$ cat src/rtl/life_pkg.sv
// Shared types and Game of Life rule constants for the life_engine block.
package life_pkg;

    typedef enum logic [1:0] {
        ST_IDLE   = 2'd0,
        ST_STEP   = 2'd1,
        ST_FINISH = 2'd2
    } life_state_t;

    localparam logic [3:0] BIRTH_N = 4'd3;
    localparam logic [3:0] SURV_LO = 4'd2;
    localparam logic [3:0] SURV_HI = 4'd3;

    function automatic logic cell_next(input logic alive, input logic [3:0] nbrs);
        if (alive) begin
            return (nbrs >= SURV_LO) && (nbrs <= SURV_HI);
        end
        return nbrs == BIRTH_N;
    endfunction

endpackage

$ cat src/rtl/life_row.sv
// Combinational next-row generator; column wrap enabled by LIFE_WRAP_EN.
module life_row
    import life_pkg::*;
#(
    parameter int WIDTH = 8
) (
    input  logic [WIDTH-1:0] above_i,
    input  logic [WIDTH-1:0] cur_i,
    input  logic [WIDTH-1:0] below_i,
    output logic [WIDTH-1:0] next_o
);

    // Rows extended by one column on each side; ext[c+1] is column c.
    logic [WIDTH+1:0] above_e;
    logic [WIDTH+1:0] cur_e;
    logic [WIDTH+1:0] below_e;

`ifdef LIFE_WRAP_EN
    assign above_e = {above_i[0], above_i, above_i[WIDTH-1]};
    assign cur_e   = {cur_i[0],   cur_i,   cur_i[WIDTH-1]};
    assign below_e = {below_i[0], below_i, below_i[WIDTH-1]};
`else
    assign above_e = {1'b0, above_i, 1'b0};
    assign cur_e   = {1'b0, cur_i,   1'b0};
    assign below_e = {1'b0, below_i, 1'b0};
`endif

    always_comb begin
        logic [3:0] nbrs;
        nbrs   = '0;
        next_o = '0;
        for (int c = 0; c < WIDTH; c++) begin
            nbrs = {3'b0, above_e[c]} + {3'b0, above_e[c+1]} + {3'b0, above_e[c+2]}
                 + {3'b0, cur_e[c]}                          + {3'b0, cur_e[c+2]}
                 + {3'b0, below_e[c]} + {3'b0, below_e[c+1]} + {3'b0, below_e[c+2]};
            next_o[c] = cell_next(cur_i[c], nbrs);
        end
    end

endmodule

$ cat src/rtl/life_engine.sv
// Row-serial Conway Life engine over a HEIGHT x WIDTH board.
// Toroidal board when LIFE_WRAP_EN is defined, dead border otherwise.
module life_engine
    import life_pkg::*;
#(
    parameter int WIDTH  = 8,
    parameter int HEIGHT = 8,
    parameter int GEN_W  = 8
) (
    input  logic                      ph1,
    input  logic                      reset_n,
    input  logic                      load_valid,
    input  logic [$clog2(HEIGHT)-1:0] load_row,
    input  logic [WIDTH-1:0]          load_data,
    output logic                      load_ready,
    input  logic                      start,
    input  logic [GEN_W-1:0]          gens,
    output logic                      busy,
    output logic                      done,
    output logic                      stable,
    output logic [GEN_W-1:0]          gen_count,
    input  logic [$clog2(HEIGHT)-1:0] rd_row,
    output logic [WIDTH-1:0]          rd_data
);

    localparam int ROW_W = $clog2(HEIGHT);
    localparam logic [ROW_W-1:0] LAST_ROW = ROW_W'(HEIGHT - 1);

    life_state_t      state_q, state_d;
    logic [WIDTH-1:0] board_q [HEIGHT];
    logic [WIDTH-1:0] prev_q;
    logic [WIDTH-1:0] row0_q;
    logic [ROW_W-1:0] row_q;
    logic [GEN_W-1:0] gens_left_q;
    logic [GEN_W-1:0] gen_count_q;
    logic             stable_q;
    logic             changed_q;

    logic [WIDTH-1:0] above_row;
    logic [WIDTH-1:0] cur_row;
    logic [WIDTH-1:0] below_row;
    logic [WIDTH-1:0] next_row;
    logic             gen_end;
    logic             gen_changed;

    // Rows above row_q are already rewritten, so the original previous row and
    // original row 0 come from the shadows; rows below are still untouched.
    always_comb begin
        cur_row = board_q[row_q];
        if (row_q == '0) begin
`ifdef LIFE_WRAP_EN
            above_row = board_q[LAST_ROW];
`else
            above_row = '0;
`endif
        end else begin
            above_row = prev_q;
        end
        if (row_q == LAST_ROW) begin
`ifdef LIFE_WRAP_EN
            below_row = row0_q;
`else
            below_row = '0;
`endif
        end else begin
            below_row = board_q[row_q + ROW_W'(1)];
        end
    end

    life_row #(.WIDTH(WIDTH)) u_row (
        .above_i (above_row),
        .cur_i   (cur_row),
        .below_i (below_row),
        .next_o  (next_row)
    );

    assign gen_end     = (state_q == ST_STEP) && (row_q == LAST_ROW);
    assign gen_changed = changed_q || (next_row != cur_row);

    always_comb begin
        state_d = state_q;
        case (state_q)
            ST_IDLE: begin
                if (start) begin
                    state_d = (gens == '0) ? ST_FINISH : ST_STEP;
                end
            end
            ST_STEP: begin
                if (gen_end && (!gen_changed || gens_left_q == GEN_W'(1))) begin
                    state_d = ST_FINISH;
                end
            end
            default: state_d = ST_IDLE;
        endcase
    end

    always_ff @(posedge ph1 or negedge reset_n) begin
        if (!reset_n) begin
            state_q     <= ST_IDLE;
            for (int r = 0; r < HEIGHT; r++) begin
                board_q[r] <= '0;
            end
            prev_q      <= '0;
            row0_q      <= '0;
            row_q       <= '0;
            gens_left_q <= '0;
            gen_count_q <= '0;
            stable_q    <= 1'b0;
            changed_q   <= 1'b0;
        end else begin
            state_q <= state_d;
            case (state_q)
                ST_IDLE: begin
                    if (load_valid && (int'(load_row) < HEIGHT)) begin
                        board_q[load_row] <= load_data;
                    end
                    if (start) begin
                        gens_left_q <= gens;
                        gen_count_q <= '0;
                        stable_q    <= 1'b0;
                        changed_q   <= 1'b0;
                        row_q       <= '0;
                    end
                end
                ST_STEP: begin
                    board_q[row_q] <= next_row;
                    prev_q         <= cur_row;
                    if (row_q == '0) begin
                        row0_q <= cur_row;
                    end
                    if (gen_end) begin
                        row_q       <= '0;
                        changed_q   <= 1'b0;
                        stable_q    <= !gen_changed;
                        gens_left_q <= gens_left_q - GEN_W'(1);
                        if (gen_count_q != '1) begin
                            gen_count_q <= gen_count_q + GEN_W'(1);
                        end
                    end else begin
                        row_q     <= row_q + ROW_W'(1);
                        changed_q <= gen_changed;
                    end
                end
                default: ;
            endcase
        end
    end

    assign load_ready = (state_q == ST_IDLE);
    assign busy       = (state_q != ST_IDLE);
    assign done       = (state_q == ST_FINISH);
    assign stable     = stable_q;
    assign gen_count  = gen_count_q;
    assign rd_data    = (int'(rd_row) < HEIGHT) ? board_q[rd_row] : '0;

endmodule

$ cat config.mk
export PLATFORM = ihp-sg13g2
export DESIGN_NAME = life_engine
export DESIGN_NICKNAME = d
export VERILOG_FILES = /design/src/rtl/life_pkg.sv /design/src/rtl/life_row.sv /design/src/rtl/life_engine.sv
export SDC_FILE = /design/constraint.sdc
export NUM_CORES = 1
export LEC_CHECK = 0
export BUFFER_PORTS_ARGS = -buffer_cell sg13g2_buf_2
export CORE_UTILIZATION = 50
export CTS_CLUSTER_SIZE = 6
export DETAILED_ROUTE_END_ITERATION = 12
export GPL_TIMING_DRIVEN = 0
export PLACE_DENSITY = 0.76
export SLEW_MARGIN = 20
export SYNTH_ARGS = -nofsm -noshare
export SYNTH_HDL_FRONTEND = slang
export SYNTH_SLANG_ARGS = --single-unit
$ cat constraint.sdc
create_clock -name ph1 -period 2 [get_ports ph1]
set_input_delay 0.3 -clock ph1 [delete_from_list [all_inputs] [get_ports ph1]]
set_output_delay 0.3 -clock ph1 [all_outputs]
set_load 0.02 [all_outputs]
After elaboration in Yosys (flattened, before gate mapping) --
Index checks and enable logic that the tools add are counted. Widths: inputs -> output; s select.
Storage, ports and cells: register bits 95, input port bits 26, output and inout bits 20, word-level logic and storage cells 199
Operators by class: add/sub/neg operators 52, $lt $le $gt $ge 22, equal/unequal tests 19, mux-type cells 62, bitwise gates (word level) 4, reductions and logical operators 25
Operators by type and width (count):
- $add 4x1->4 | 42
- $bwmux 64 | 2
- $pmux 64 s2 | 1
- $mux 8 | 15
- $bmux 8 s3 | 3
- $mux 64 | 1
- $demux 8 s3 | 2
- $eq 4x2->1 const B | 8
- $ge 4x2->1 const B | 8
- $le 4x2->1 const B | 8
- $pmux 8 s2 | 2
- $mux 1 | 27
- $ge 4x4->1 const B | 4
- $not 3->4 | 4
- $add 1x1->2 | 7
- $logic_and 1x1->1 | 12
- $add 8x1->8 const B | 1
- $eq 8x1->1 const B | 1
- $logic_not 8->1 | 1
- $lt 4x1->1 const B | 2
- $ne 8x8->1 | 1
- $ne 8x8->1 const B | 1
- $sub 8x1->8 const B | 1
- $mux 2 | 3
- other kinds (18) | 27

Depth between registers and ports, before layout --
Gate-level depths: netlist of the first run.
depth after elaboration 20, mapped depth 18, depth with buffers taken out 11

Modules after synthesis --
Synthesis of the first run repeated with hierarchy kept, for this count alone.
Unflattened totals: cells, all modules 959, area total of the unflattened synthesis 14154.1 sq um
By module, submodules not included:
- life_engine | times used 1, cells an instance 684, area each 11376.7 sq um, seq. area each 4653.9 sq um
- life_row | times used 1, cells an instance 275, area each 2777.5 sq um, seq. area each 0.0 sq um

Least setup slack after synthesis of the first run --
No wires, ideal clock.
kind register to register, start reg row_q[0], end reg state_q[1], library setup time 0.129 ns, arrival time 2.067 ns, data required time 1.871 ns, setup slack -0.196 ns, cell stages (with the launch flop) 16, path buffers 5, period minus slack after synthesis 2.196 ns, path through dfrbpq_1 -> buf_8 -> buf_8 -> buf_8 -> mux2_1 -> mux4_1 -> buf_2 -> xnor2_1 -> o21ai_1 -> buf_2 -> a221oi_1 -> nand3_1 -> nor4_1 -> nand4_1 -> or4_1 -> o21ai_1
Between the ends: word-level cells in the longest chain between the ends 20, elaborated cells on any way between the ends 126, those cells by class 50 x add/sub; 16 x order compare; 11 x eq/ne; 32 x mux; 2 x bitwise; 15 x reduce/logical
Ends and longest elaborated chain:
- start: declaration | RTL line life_engine.sv:33 | logic [ROW_W-1:0] row_q;
- start signal: assignment | RTL line life_engine.sv:140 | row_q <= row_q + ROW_W'(1);
- $logic_not 3->1, or another cell as far along
- $mux 8, or another cell as far along | RTL line life_engine.sv:50 | if (row_q == '0) begin
- $add 1x1->2, or another cell as far along | RTL line life_row.sv:33 | nbrs = {3'b0, above_e[c]} + {3'b0, above_e[c+1]} + {3'b0, above_e[c+2]}
- $add 4x1->4, or another cell as far along | RTL line life_row.sv:33
- $add 4x1->4 or $mux 8 (tied branches) | RTL line life_row.sv:34, life_engine.sv:66
- $add 4x1->4 or $mux 8 (tied branches) | RTL line life_row.sv:34, life_engine.sv:59
- $add 4x1->4 (3 in series) | RTL line life_row.sv:35 | + {3'b0, below_e[c]} + {3'b0, below_e[c+1]} + {3'b0, below_e[c+2]};
- $ge 4x2->1 or $le 4x2->1 (tied branches) | RTL line life_pkg.sv:16 | return (nbrs >= SURV_LO) && (nbrs <= SURV_HI);
- (+2 left out)
- $mux 1 | RTL line life_pkg.sv:18 | return nbrs == BIRTH_N;
- $ne 8x8->1 | RTL line life_engine.sv:78 | assign gen_changed = changed_q || (next_row != cur_row);
- $logic_or 1x1->1 | RTL line life_engine.sv:78
- $logic_not 1->1 | RTL line life_engine.sv:89 | if (gen_end && (!gen_changed || gens_left_q == GEN_W'(1))) begin
- $logic_or 1x1->1 | RTL line life_engine.sv:89
- $logic_and 1x1->1 (*) | RTL line life_engine.sv:89
- $ne 2x1->1 (no source line) (*)
- $reduce_and 2->1 (no source line) (*)
- end signal: assignment | RTL line life_engine.sv:111 | state_q <= state_d;
- end: declaration | RTL line life_engine.sv:29 | life_state_t state_q, state_d;
Every way passes the cells marked *; elsewhere a longest branch is shown, timed or not. The select of a mux whose other input is x is not followed. A chain may end at the register's enable or synchronous reset.

Final worst setup path of the first run --
start reg row_q[0], end reg stable_q, in the netlist stable
Between the ends: word-level cells in the longest chain between the ends 18, elaborated cells on any way between the ends 126, those cells by class 50 x add/sub; 16 x order compare; 11 x eq/ne; 34 x mux; 2 x bitwise; 13 x reduce/logical
Ends and longest elaborated chain:
- $logic_not 3->1, or another cell as far along
- $mux 8, or another cell as far along | RTL line life_engine.sv:50
- $add 1x1->2, or another cell as far along | RTL line life_row.sv:33
- $add 4x1->4, or another cell as far along | RTL line life_row.sv:33
- $add 4x1->4 or $mux 8 (tied branches) | RTL line life_row.sv:34, life_engine.sv:66
- $add 4x1->4 or $mux 8 (tied branches) | RTL line life_row.sv:34, life_engine.sv:59
- $add 4x1->4 (3 in series) | RTL line life_row.sv:35
- $ge 4x2->1 or $le 4x2->1 (tied branches) | RTL line life_pkg.sv:16
- $logic_and 1x1->1 | RTL line life_pkg.sv:16
- $mux 1 | RTL line life_pkg.sv:15 | if (alive) begin
- $mux 1 | RTL line life_pkg.sv:18
- $ne 8x8->1 | RTL line life_engine.sv:78
- $logic_or 1x1->1 | RTL line life_engine.sv:78
- $logic_not 1->1 | RTL line life_engine.sv:134 | stable_q <= !gen_changed;
- $mux 1 | RTL line life_engine.sv:131 | if (gen_end) begin
- $pmux 1 s2 | RTL line life_engine.sv:112 | case (state_q)
- end signal: assignment | RTL line life_engine.sv:134
- end: declaration | RTL line life_engine.sv:36 | logic stable_q;
Several ways; a longest one is shown, not always the timed one. The select of a mux whose other input is x is not followed.

==> results.yml, run 1 <==
worst_hold_path:
  hp-start: "gens[1]"
  hp-class: "in -> reg"
  worstHoldPathCells: 3
  whs_endpoint: "gens_left_q[1]$_DFFE_PN0P_"
final_layout:
  antennaDiodeCount: 0
  seq_area_um2: 4660
  final_cells: 1619
  fillers: 1477
  multiInputGateArea_um2: 11000
  area_delta_synth_final_pct: 33.4
  drive_above_1_share_pct: 18.7
  final_nets: 1646
timing:
  finClkSkew_ps: 8.78
  rsz0062_at_grt: "true"
  slew_headroom_pct: 85.4
  worst_pin_slew_ps: 367
  drv_fanout: 1
  slew_violations: 0
  clock.fmax_ghz: 0.353
  min_period_ps: 2840
  tns_ps: -34430
  period_share_pct: 142
  finalHoldViolations: 0
  setup-violations-final: 69
  hold_ws_ps: 172
  timing.final.ws_setup_ps: -835
routing:
  wire_per_inst_um: 32.8
  dr_total_vias: 11988
  avgViaCountPerCell: 7.40
  dr.pass1.iters: 5
  route.metal4.wl_mm: 8.52
  wl_metal2_mm: 23.9
  wl_mm: 53.1
  drc: 0
  antenna_left: 0
  dr_wl_metal3_mm: 20.5
  dr.first_iter.drc_count: 1387
clocking:
  clkTransAtPathRegs_ps: 30
  cts_buffers: 17
  cts_sinks: 95
  hold_buffers: 0
  insertion_delay_ps: 300
  clockRootBuffer: "buf_8"
  tritoncts: "built"
  htreeDepth: 4
  clock_path_buffers: 2
flow_run:
  drv_cap: 0
placement:
  gp_congestion: 0.510
  dpl_worst_slack_ps: -1550
  place_hpwl_mm: 35.8
  numPortBuffers: 40
  dp_cells: 1404
synthesis:
  avgSynthCellArea_um2: 13.3
  synth_area_leaders: "dfrbpq_1, mux2_1, o21ai_1"
  synthFlopType: "dfrbpq_1"
  yosys_warnings: 1
  syn-num-nets: 1293
  synth_top_area_cell: "dfrbpq_1"
  ys_seq_area_share_pct: 27.6
  synth_top_area_share_pct: 27.6
  synthCells: 1267
  netlist_area_um2: 16800
  ys_types: 34
  ys_seq_elements: 95
floorplan:
  die-area_um2: 47800
  core_area_um2: 33200
  rows: 48
  tap_cells: 0
  io_pins: 46
  start_util_pct: 50.7
  die_w_um: 219
  die_y_um: 219
global_routing:
  grt_pass1_wl_mm: 75.0
  grt_overflow: 0
  antenna_found_initial: 0
  grt_max_degree: 17
  grt_pass1_vias: 10576
  track_usage_pct: 13.5
setup_path:
  start_kind: "register"
  rr_endpoint: "stable$_DFFE_PN0P_"
  r2r_cells: 20
  end_kind: "register"
  cp_data_required_time_ps: 2170
  r2r_start: "row_q[0]$_DFFE_PN0P_"
  crit_type: "reg -> reg"
  cp_data_arrival_time_ps: 3000
  rrSetupSlack_ps: -840
  crit_fanout: 8
  crit_path_start: "row_q[0]$_DFFE_PN0P_"
outcome:
  violations: "max-fanout violations, negative setup slack"
  status: "finished with violations"
[synthesized netlist by cell type, types with 11 or more instances]
cell type and n:
nor4_1 12, dfrbpq_1 95, a221oi_1 48, mux2_1 66, nand2b_1 26, buf_1 107, and3_1 14, a21o_1 29
o21ai_1 128, a22oi_1 62, nand4_1 20, xnor2_1 34, nand2_1 140, or3_1 11, nand3_1 52, a21oi_1 75
inv_1 43, nand3b_1 12, buf_2 24, nor2_1 101, nor3_1 43, nor2b_1 20, and2_1 37, mux4_1 22
[state kept, by name, summed over array words and instances, names as in the netlist]
| name | count |
|---|---|
| board_q | 64 |
| gen_count | 8 |
| gens_left_q | 8 |
| prev_q | 8 |
| row_q | 3 |
| state_q | 2 |
| changed_q | 1 |
| stable | 1 |
[what timing repair did]
item	in CTS	in global routing
gates resized for setup	249	91
setup buffers	184	66
gates cloned	0	0
pin swaps	101	80
setup endpoints to repair	90	84
[per-layer routing]
| layer | vias up | global-route usage, % | part of all wire [%] |
|---|---|---|---|
| Metal5 | - | 0 | 0.22 |
| Metal4 | 20 | 3.02 | 16 |
| Metal2 | 5569 | 34.4 | 45 |
| Metal3 | 1061 | 18.8 | 39 |
| Metal1 | 5338 | - | - |
[logic make-up after synthesis]
group / Yosys count / share of synthesized area [%]
buffers and inverters: 190 / 8.91
XOR/XNOR: 41 / 3.53
flip-flops: 95 / 27.6
multiplexers: 88 / 12.1
AND/OR/NAND/NOR: 508 / 26.3
AO/OA/AOI/OAI: 345 / 21.5
[layout by cell type, fill, tap and decap left out, types with 48 or more instances in the layout]
cell type / instances
buf_1: 287
nor2_1: 83
a22oi_1: 62
nand3_1: 52
o21ai_1: 128
mux2_1: 63
nand2_1: 122
a21oi_1: 59
buf_8: 58
buf_2: 85
a221oi_1: 48
dfrbpq_1: 92
[cell type report]
type | count | area share (%)
inverter | 45 | 1.15
clock inverter | 1 | 0.0242
multi-input combinational | 982 | 49.1
clock buffer | 17 | 3.34
sequential | 95 | 20.7
buffer | 117 | 6.69
timing repair buffer | 362 | 18.9
[how the worst max path moves through the flow]
stage / slack (ps) / endpoint / depth (start not counted)
2_1_floorplan: -130 / state_q[1]$_DFFE_PN0P_ / 15
5_1_grt: -950 / state_q[1]$_DFFE_PN0P_ / 19
4_1_cts: -560 / state_q[1]$_DFFE_PN0P_ / 19
3_5_place_dp: -1550 / state_q[1]$_DFFE_PN0P_ / 19
6_report: -840 / stable$_DFFE_PN0P_ / 20
3_3_place_gp: -760 / state_q[1]$_DFFE_PN0P_ / 14
[stage by stage]
step / utilization, % / cell area, µm²
after detailed placement: 54.1 / 18000
after global placement: 52.0 / 17300
after global routing: 67.7 / 22500
final: 67.7 / 22500
after floorplan: - / 16900
after CTS: 64.8 / 21500
[critical path, cell delays in order, from the launching register on]
cell and delay, ps:
dfrbpq_2 230, buf_16 90, buf_16 80, buf_16 80
buf_16 70, mux2_1 150, a221oi_1 210, buf_2 160
buf_8 90, buf_16 70, o21ai_1 70, buf_4 130
a221oi_1 240, or3_1 190, nand3_1 140, nand3_1 140
nand4_1 150, buf_4 120, buf_8 80, or3_1 120
o21ai_1 90
Power of run 1 is not shown: default switching activity piles up to over one toggle a cycle in this logic, so the estimate is an artifact.
==> inputs of run 2 (changes only) <==
--- a/config.mk
+++ b/config.mk
@@ -6,11 +6,13 @@
 export NUM_CORES = 1
 export LEC_CHECK = 0
 export BUFFER_PORTS_ARGS = -buffer_cell sg13g2_buf_2
-export CORE_UTILIZATION = 50
+export CELL_PAD_IN_SITES_DETAIL_PLACEMENT = 1
+export CELL_PAD_IN_SITES_GLOBAL_PLACEMENT = 1
+export CORE_UTILIZATION = 45
 export CTS_CLUSTER_SIZE = 6
 export DETAILED_ROUTE_END_ITERATION = 12
 export GPL_TIMING_DRIVEN = 0
-export PLACE_DENSITY = 0.76
+export PLACE_DENSITY = 0.85
 export SLEW_MARGIN = 20
 export SYNTH_ARGS = -nofsm -noshare
 export SYNTH_HDL_FRONTEND = slang
==> results.yml, run 2 (synthesized netlist as in run 1, its figures left out) <==
setup_path:
  crit_fanout: 8
  crit_type: "reg -> reg"
  rr_endpoint: "stable$_DFFE_PN0P_"
  slowest_stage: "a221oi_1"
  rrSetupSlack_ps: -920
  cp_data_arrival_time_ps: 3080
  cpMostUsedCell: "buf_1"
  end_kind: "register"
  crit_path_start: "row_q[1]$_DFFE_PN0P_"
  r2r_start: "row_q[1]$_DFFE_PN0P_"
  r2r_cells: 19
  start_kind: "register"
  slowest_delay_ps: 220
  worstPathCellList: "buf_4 -> buf_8 -> nor2b_2 -> buf_2 -> nand2b_1 -> a21o_1 -> buf_1 -> a221oi_1 -> buf_1 -> or3_1 -> nand3_1 -> buf_2 -> a21oi_2 -> buf_1 -> mux2_1 -> a22oi_1 -> buf_1 -> or3_1 -> o21ai_1"
  critPathCapture: "stable$_DFFE_PN0P_"
  cp_data_required_time_ps: 2160
clocking:
  tritoncts: "built"
  clockRootBuffer: "buf_8"
  insertion_delay_ps: 310
  clock_path_buffers: 2
  htreeDepth: 4
  cts_sinks: 95
  clkTransAtPathRegs_ps: 30
  hold_buffers: 0
  cts_buffers: 17
floorplan:
  die_y_um: 228
  core_area_um2: 36500
  tap_cells: 0
  die_w_um: 228
  rows: 50
  die-area_um2: 52200
  io_pins: 46
  start_util_pct: 46.2
timing:
  clock.fmax_ghz: 0.342
  finalHoldViolations: 0
  tns_ps: -41980
  slew_violations: 0
  rsz0062_at_grt: "true"
  setup-violations-final: 68
  min_period_ps: 2920
  worst_pin_slew_ps: 395
  slew_headroom_pct: 84.2
  period_share_pct: 146
  timing.final.ws_setup_ps: -922
  finClkSkew_ps: 7.54
  drv_fanout: 1
global_routing:
  antenna_found_initial: 0
  grtUsagemetal4_pct: 2.97
  use_metal2_pct: 41.4
  grt_most_used_layer: "Metal2"
  grt_max_degree: 17
  grt_overflow: 0
  track_usage_pct: 15.6
  grt_pass1_vias: 11632
  grt.metal3_usage_pct: 20.4
  grt_pass1_wl_mm: 91.7
final_layout:
  drive_above_1_share_pct: 19.4
  layout_common_cells: "buf_1, o21ai_1, nand2_1"
  top_register: "board_q"
  antennaDiodeCount: 0
  final_nets: 1628
  layout_commonest_cell: "buf_1"
  area_delta_synth_final_pct: 30.6
  largest_register_ffs: 64
routing:
  antenna_left: 0
  wl_mm: 67.0
  dr_wl_metal3_mm: 24.3
  wl_metal2_mm: 31.0
  route.metal4.wl_mm: 11.4
  avgViaCountPerCell: 7.96
  drc: 0
  dr.first_iter.drc_count: 1496
  wire_per_inst_um: 41.8
  dr.pass1.iters: 5
  dr_total_vias: 12749
outcome:
  status: "finished with violations"
  violations: "max-fanout violations, negative setup slack"
flow_run:
  drv_cap: 0
placement:
  numPortBuffers: 40
  place_hpwl_mm: 40.8
  gp_congestion: 0.491
worst_hold_path:
  hp-class: "in -> reg"
-- run 2: stage by stage --
| stage | area (µm²) | cells | hold slack [ps] | worst slack, ps | utilization (%) |
|---|---|---|---|---|---|
| after floorplan | 16900 | 1267 | 270 | -134 | - |
| after global placement | 17300 | 1307 | 276 | -921 | 47.3 |
| after detailed placement | 18000 | 1403 | 284 | -1780 | 49.2 |
| after CTS | 21200 | 1546 | 147 | -590 | 58.1 |
| after global routing | 22000 | 1601 | 166 | -1010 | 60.3 |
| final | 22000 | 1601 | 186 | -922 | 60.3 |
-- run 2: worst max-delay path: cells and delay by family (launching register included) --
family	cells	cell delay [ps]
AO/OA/AOI/OAI	5	770
buffers and inverters	8	950
flip-flops	1	190
multiplexers	1	120
AND/OR/NAND/NOR	5	740
-- run 2: layout make-up --
cell class	instances	area, µm²
Inverter	45	254
Timing Repair Buffer	341	3860
Clock inverter	1	5.44
Buffer	120	1400
Multi-Input combinational cell	982	11100
Fill cell	2542	14500
Sequential cell	95	4660
Clock buffer	17	749
-- run 2: how the worst min path moves through the flow --
stage | from | to | cells after the start
2_1_floorplan | gens_left_q[3]$_DFFE_PN0P_ | gens_left_q[3]$_DFFE_PN0P_ | 2
6_report | gens[1] | gens_left_q[1]$_DFFE_PN0P_ | 3
4_1_cts | gens[1] | gens_left_q[1]$_DFFE_PN0P_ | 3
3_5_place_dp | stable$_DFFE_PN0P_ | stable$_DFFE_PN0P_ | 2
3_3_place_gp | stable$_DFFE_PN0P_ | stable$_DFFE_PN0P_ | 2
5_1_grt | gens[1] | gens_left_q[1]$_DFFE_PN0P_ | 3
-- run 2: metal layers --
| metal | part of all wire, % | up-vias |
|---|---|---|
| Metal1 | - | 5292 |
| Metal2 | 46 | 6163 |
| Metal3 | 36 | 1225 |
| Metal4 | 17 | 69 |
| Metal5 | 0.45 | - |
-- run 2: repair_timing --
action | 4_1_cts | 5_1_grt
pin swaps | 121 | 94
setup buffers | 144 | 71
endpoints found under the setup margin | 91 | 89
resized for setup | 251 | 72
endpoints found under the hold margin | 0 | 0
Power of run 2 is left out for the same reason.
